File: src/rtl/fixed_pkg.sv
// rtl/fixed_pkg.sv - Q16.16 fixed-point types, pipeline latency and shared product rounding
package fixed_pkg;

  localparam int TOTAL_WIDTH = 32;
  localparam int FRAC_WIDTH  = 16;
  localparam int MUL_LATENCY = 3;

  typedef logic signed [TOTAL_WIDTH-1:0]   fixed;
  typedef logic signed [2*TOTAL_WIDTH-1:0] fixed_wide;

  localparam fixed_wide ROUND_HALF     = fixed_wide'(1) <<< (FRAC_WIDTH - 1);
  localparam fixed_wide FIXED_MAX_WIDE = (fixed_wide'(1) <<< (TOTAL_WIDTH - 1)) - fixed_wide'(1);
  localparam fixed_wide FIXED_MIN_WIDE = -(fixed_wide'(1) <<< (TOTAL_WIDTH - 1));

  // Round-half-up: ties move toward +inf because the shift floors.
  function automatic fixed_wide mul_round(input fixed_wide p);
    return (p + ROUND_HALF) >>> FRAC_WIDTH;
  endfunction

endpackage

File: src/rtl/fixed_mul_pipe.sv
// rtl/fixed_mul_pipe.sv - three-stage tagged Q16.16 multiplier (operands, product, rounded result)
// Saturation and sticky overflow are built only with FIXED_MUL_SATURATE_EN defined.
module fixed_mul_pipe
  import fixed_pkg::*;
#(
  parameter int TAG_W = 2
) (
  input  logic             clk,
  input  logic             reset,
  input  logic             in_valid,
  input  logic [TAG_W-1:0] in_tag,
  input  fixed             a,
  input  fixed             b,
  output logic             out_valid,
  output logic [TAG_W-1:0] out_tag,
  output fixed             out_result,
  output logic             overflow
);

  logic             s1_valid;
  logic [TAG_W-1:0] s1_tag;
  fixed             s1_a;
  fixed             s1_b;
  logic             s2_valid;
  logic [TAG_W-1:0] s2_tag;
  fixed_wide        s2_prod;
  fixed_wide        rounded;
  fixed             next_result;

`ifdef FIXED_MUL_SATURATE_EN
  logic next_ovf;

  always_comb begin
    rounded     = mul_round(s2_prod);
    next_result = fixed'(rounded);
    next_ovf    = 1'b0;
    if (rounded > FIXED_MAX_WIDE) begin
      next_result = fixed'(FIXED_MAX_WIDE);
      next_ovf    = 1'b1;
    end else if (rounded < FIXED_MIN_WIDE) begin
      next_result = fixed'(FIXED_MIN_WIDE);
      next_ovf    = 1'b1;
    end
  end

  always_ff @(posedge clk or posedge reset) begin
    if (reset) begin
      overflow <= 1'b0;
    end else if (s2_valid && next_ovf) begin
      overflow <= 1'b1;
    end
  end
`else
  always_comb begin
    rounded     = mul_round(s2_prod);
    next_result = fixed'(rounded);
  end

  assign overflow = 1'b0;
`endif

  // Data registers only load behind a valid so out_result holds between strobes.
  always_ff @(posedge clk or posedge reset) begin
    if (reset) begin
      s1_valid   <= 1'b0;
      s1_tag     <= '0;
      s1_a       <= '0;
      s1_b       <= '0;
      s2_valid   <= 1'b0;
      s2_tag     <= '0;
      s2_prod    <= '0;
      out_valid  <= 1'b0;
      out_tag    <= '0;
      out_result <= '0;
    end else begin
      s1_valid <= in_valid;
      if (in_valid) begin
        s1_tag <= in_tag;
        s1_a   <= a;
        s1_b   <= b;
      end
      s2_valid <= s1_valid;
      if (s1_valid) begin
        s2_tag  <= s1_tag;
        s2_prod <= fixed_wide'(s1_a) * fixed_wide'(s1_b);
      end
      out_valid <= s2_valid;
      if (s2_valid) begin
        out_tag    <= s2_tag;
        out_result <= next_result;
      end
    end
  end

endmodule

File: src/rtl/fixed_mul_arbiter.sv
// rtl/fixed_mul_arbiter.sv - round-robin sharing of one fixed_mul_pipe among NUM_REQ requesters
// FIXED_MUL_SATURATE_EN selects saturating results with a sticky overflow flag.
module fixed_mul_arbiter
  import fixed_pkg::*;
#(
  parameter int NUM_REQ = 4
) (
  input  logic                                  clk,
  input  logic                                  reset,
  input  logic [NUM_REQ-1:0]                    req_valid,
  output logic [NUM_REQ-1:0]                    req_ready,
  input  logic [NUM_REQ-1:0][TOTAL_WIDTH-1:0]   req_a,
  input  logic [NUM_REQ-1:0][TOTAL_WIDTH-1:0]   req_b,
  output logic [NUM_REQ-1:0]                    resp_valid,
  output logic [TOTAL_WIDTH-1:0]                resp_result,
  output logic                                  busy,
  output logic                                  overflow
);

  localparam int TAG_W = $clog2(NUM_REQ);

  logic [TAG_W-1:0]       last;
  logic [TAG_W-1:0]       cand;
  logic [TAG_W-1:0]       grant_idx;
  logic                   grant;
  logic                   out_valid;
  logic [TAG_W-1:0]       out_tag;
  fixed                   out_result;
  logic [MUL_LATENCY-1:0] in_flight;

  // First valid requester after the last grant, wrapping modulo NUM_REQ.
  always_comb begin
    grant     = 1'b0;
    grant_idx = '0;
    cand      = '0;
    req_ready = '0;
    if (!reset) begin
      for (int k = 1; k <= NUM_REQ; k++) begin
        cand = TAG_W'((int'(last) + k) % NUM_REQ);
        if (!grant && req_valid[cand]) begin
          grant     = 1'b1;
          grant_idx = cand;
        end
      end
    end
    if (grant) req_ready[grant_idx] = 1'b1;
  end

  always_ff @(posedge clk or posedge reset) begin
    if (reset) begin
      last      <= TAG_W'(NUM_REQ - 1);
      in_flight <= '0;
    end else begin
      if (grant) last <= grant_idx;
      // Shadow of the pipe's stage valids, one bit per stage.
      in_flight <= {in_flight[MUL_LATENCY-2:0], grant};
    end
  end

  fixed_mul_pipe #(.TAG_W(TAG_W)) u_pipe (
    .clk        (clk),
    .reset      (reset),
    .in_valid   (grant),
    .in_tag     (grant_idx),
    .a          (fixed'(req_a[grant_idx])),
    .b          (fixed'(req_b[grant_idx])),
    .out_valid  (out_valid),
    .out_tag    (out_tag),
    .out_result (out_result),
    .overflow   (overflow)
  );

  always_comb begin
    resp_valid = '0;
    if (out_valid) resp_valid[out_tag] = 1'b1;
  end

  assign resp_result = out_result;
  assign busy        = |in_flight;

endmodule

File: config.mk
export PLATFORM = asap7
export DESIGN_NAME = fixed_mul_arbiter
export DESIGN_NICKNAME = d
export VERILOG_FILES = /design/src/rtl/fixed_pkg.sv /design/src/rtl/fixed_mul_pipe.sv /design/src/rtl/fixed_mul_arbiter.sv
export SDC_FILE = /design/constraint.sdc
export NUM_CORES = 2
export LEC_CHECK = 0
export BUFFER_PORTS_ARGS = -buffer_cell BUFx2_ASAP7_75t_R
export CAP_MARGIN = 20
export CORE_MARGIN = 1
export CORE_UTILIZATION = 30
export CORNER = TC
export DETAILED_ROUTE_END_ITERATION = 8
export PLACE_DENSITY = 0.54
export SLEW_MARGIN = 10
export SYNTH_ARGS = -nofsm -noshare
export SYNTH_HDL_FRONTEND = slang
export SYNTH_SLANG_ARGS = --single-unit
File: constraint.sdc
# times in ps, capacitances in fF
create_clock -name clk -period 2450 [get_ports clk]
set_clock_uncertainty 5 [all_clocks]
set_input_delay 245 -clock clk [delete_from_list [all_inputs] [get_ports clk]]
set_output_delay 245 -clock clk [all_outputs]
set_load 10 [all_outputs]
==> results.toml <==
[hold_path]
hp-class = "reg2reg"
hp-start = "u_pipe.s2_tag[0]"

[layout]
fin_cells = 5752
fillCellCount = 9058
drive_above_1_share_pct = 22.6
area_delta_synth_final_pct = 5.82
nets = 6412
n_antenna_cell = 0

[route]
wl_per_cell_um = 2.36
firstDrtPassIters = 4
ant_nets = 0
drc = 0
finalWirelength_um = 13600
drt_iter0_drc = 981
vias = 38013
vias_per_cell = 6.61

[clock_tree]
clk_latency_ps = 89
clock_path_buffers = 2
cts_tree = "done"
clock_sinks = 140
cts_hold_buf = 0
path_clk_slew_ps = 14
htreeDepth = 4
postCtsSetupBuffers = 0
cts_inserted_buffers = 17
cts_resized = 0
root_buffer = "BUFx8"

[setup_path]
crit_path_frequent_cell = "INVx1"
slowest_stage = "DFFASRHQNx1"
rr_startpoint = "u_pipe.s1_b[15]"
crit_path_max_incr_delay_ps = 144
arrival_ps = 1249
crit_required_ps = 2521
critPathLaunchType = "flop"
startpoint = "u_pipe.s1_b[15]"
path_class = "reg2reg"
crit_fanout = 22
endpoint_kind = "flop"

[yosys]
synth_compound_area_share_pct = 9.35
synth_comb_area_leader = "adder cells"
yosys_warnings = 1
synthCells = 5116
synth_simple_gate_area_share_pct = 24.2
synth-seq-area-share_pct = 9.78
async_reset_ff_share_pct = 100
ys_types = 38
synth_xor_area_share_pct = 8.27
ys.flop_type = "DFFASRHQNx1"
synthAdderAreaFrac_pct = 32.0
syn_area_sq_um = 543
syn_area_per_cell_sq_um = 0.106
ys_ff_latch = 140

[floorplanning]
dieArea_sq_mm = 0.00198
initial_core_util_pct = 30.1
die_x_um = 44.5
ios = 304
coreArea_sq_mm = 0.00180
core.rowCount = 157
die_h_um = 44.5

[global_route]
grt_pass1_vias = 37311
grt.total_usage_pct = 8.45
grt_start_max_net_pins = 131
overflow = 0
grt_pass1_wl_um = 21300

[sta]
max_freq_ghz = 0.849
post-route-period-util_pct = 48.1
setup_viol = 0
finalSetupTns_ps = 0
min_period_ps = 1178
rsz0062_at_grt = "no"
setup_slack_ps = 1272
tightest_slew_ps = 251
report.final.slew_viol_count = 0
relSlewSlack_pct = 21.7
hold_viol = 0

[placed_design]
dpl.hpwl_um = 10900
place_ws_ps = 1278
place_inst = 5719
portBuffers = 302
place.gp.congestion = 0.586

[status]
status = "complete, no violations"

[run]
drv_cap = 0
final timing paths:
kind                            cells after the start  slack [ps]                     to
worst max-delay path                               29        1272     u_pipe.s2_prod[47]
worst min-delay path                                2          65      u_pipe.out_tag[0]
worst max register to register                     29        1272     u_pipe.s2_prod[47]
worst min register to register                      2          65      u_pipe.out_tag[0]
max in group asynchronous                           4        1944  u_pipe.out_result[17]
min in group asynchronous                           2         188        u_pipe.s1_b[17]
per-stage QoR:
| step | hold slack, ps | util [%] | instance area (sq um) |
|---|---|---|---|
| 6_report | 64.6 | 31.9 | 574 |
| 3_3_place_gp | 65.6 | 31.5 | 567 |
| 3_5_place_dp | 65.7 | 31.5 | 567 |
| 2_1_floorplan | 53.1 | - | 549 |
| 4_1_cts | 59.8 | 31.9 | 574 |
| 5_1_grt | 66.9 | 31.9 | 574 |
layer usage:
| metal | vias up | global-route usage, % | wire length, um |
|---|---|---|---|
| M7 | - | 0 | 0 |
| M5 | 0 | 0.785 | 125 |
| M1 | 13183 | - | - |
| M3 | 2336 | 15.9 | 6240 |
| M4 | 98 | 3.75 | 1820 |
| M2 | 22396 | 21.1 | 5370 |
| M6 | 0 | 0 | 0 |
state kept, by name, summed over array words and instances (netlist names):
signal	count
in_flight	3
u_pipe.s1_tag	2
u_pipe.out_tag	2
u_pipe.s1_a	32
last	2
u_pipe.s1_b	32
u_pipe.out_result	32
u_pipe.s2_tag	2
u_pipe.s2_prod	33
cell usage in the layout, fill, tap and decap left out, types with 7 or more instances in the layout:
cell         Yosys  layout
OA21x2          77      77
OA211x2         81      81
OR5x1            8       8
AND3x1         106     106
AOI21x1         11      11
TIEHIx1          1     140
NOR2x1         937     937
FAx1           804     804
OR3x1           51      51
XNOR2x2        169     169
BUFx16f          0      17
BUFx2          307     303
AND2x2          93      93
OAI21x1         33      33
INVx1         1530    1529
XOR2x2         111     111
BUFx6f           0       7
OR4x1           21      21
OR2x2          186     186
BUFx3            0      69
NAND2x1         71      71
MAJx2           72      72
DFFASRHQNx1    140     140
AO21x1         256     256
final cells by class:
| cell class | count | area, sq um | share of cell area (%) |
|---|---|---|---|
| multi-input combinational | 3137 | 400 | 69.7 |
| tie | 141 | 6.17 | 1.07 |
| clock inverter | 11 | 1.02 | 0.178 |
| timing repair buffer | 379 | 29.4 | 5.12 |
| clock buffer | 21 | 5.96 | 1.04 |
| tap | 393 | 11.5 | 2.00 |
| sequential | 140 | 53.1 | 9.24 |
| inverter | 1530 | 67.0 | 11.7 |
critical path, delay by kind of cell (launching register included):
family	cells	cell delay (ps)
adder cells (fa/ha/maj)	8	431
AO/OA/AOI/OAI	3	98
XOR/XNOR	1	64
buffers and inverters	10	246
flip-flops	1	144
AND/OR/NAND/NOR	7	167
logic make-up after synthesis:
group	after synthesis
AO/OA/AOI/OAI	494
XOR/XNOR	280
adder cells (fa/ha/maj)	876
buffers and inverters	1837
flip-flops	140
other	2
AND/OR/NAND/NOR	1487
synth_stat cells, drive strengths merged (6+ instances only):
cell type  count  area [sq um]
INV         1530          66.9
OR3           51          4.46
NOR2         937          82.0
OR2          186          16.3
AND4           6         0.612
OR4           21          2.14
NAND2         71          6.21
XOR2         111          17.8
OA21          77          7.86
OAI21         33          3.85
OR5            8         0.933
AO22           6         0.787
AO21         256          22.4
OA211         81          9.45
FA           804           164
MAJ           72          9.45
DFFASRHQN    140          53.1
AND3         106          9.27
XNOR2        169          27.1
AND2          93          8.14
AOI21         11          1.28
BUF          307          22.4
Power is left out: the tool's default activity adds up to more than one toggle a clock period on the data nets, which glitch-free logic cannot reach.
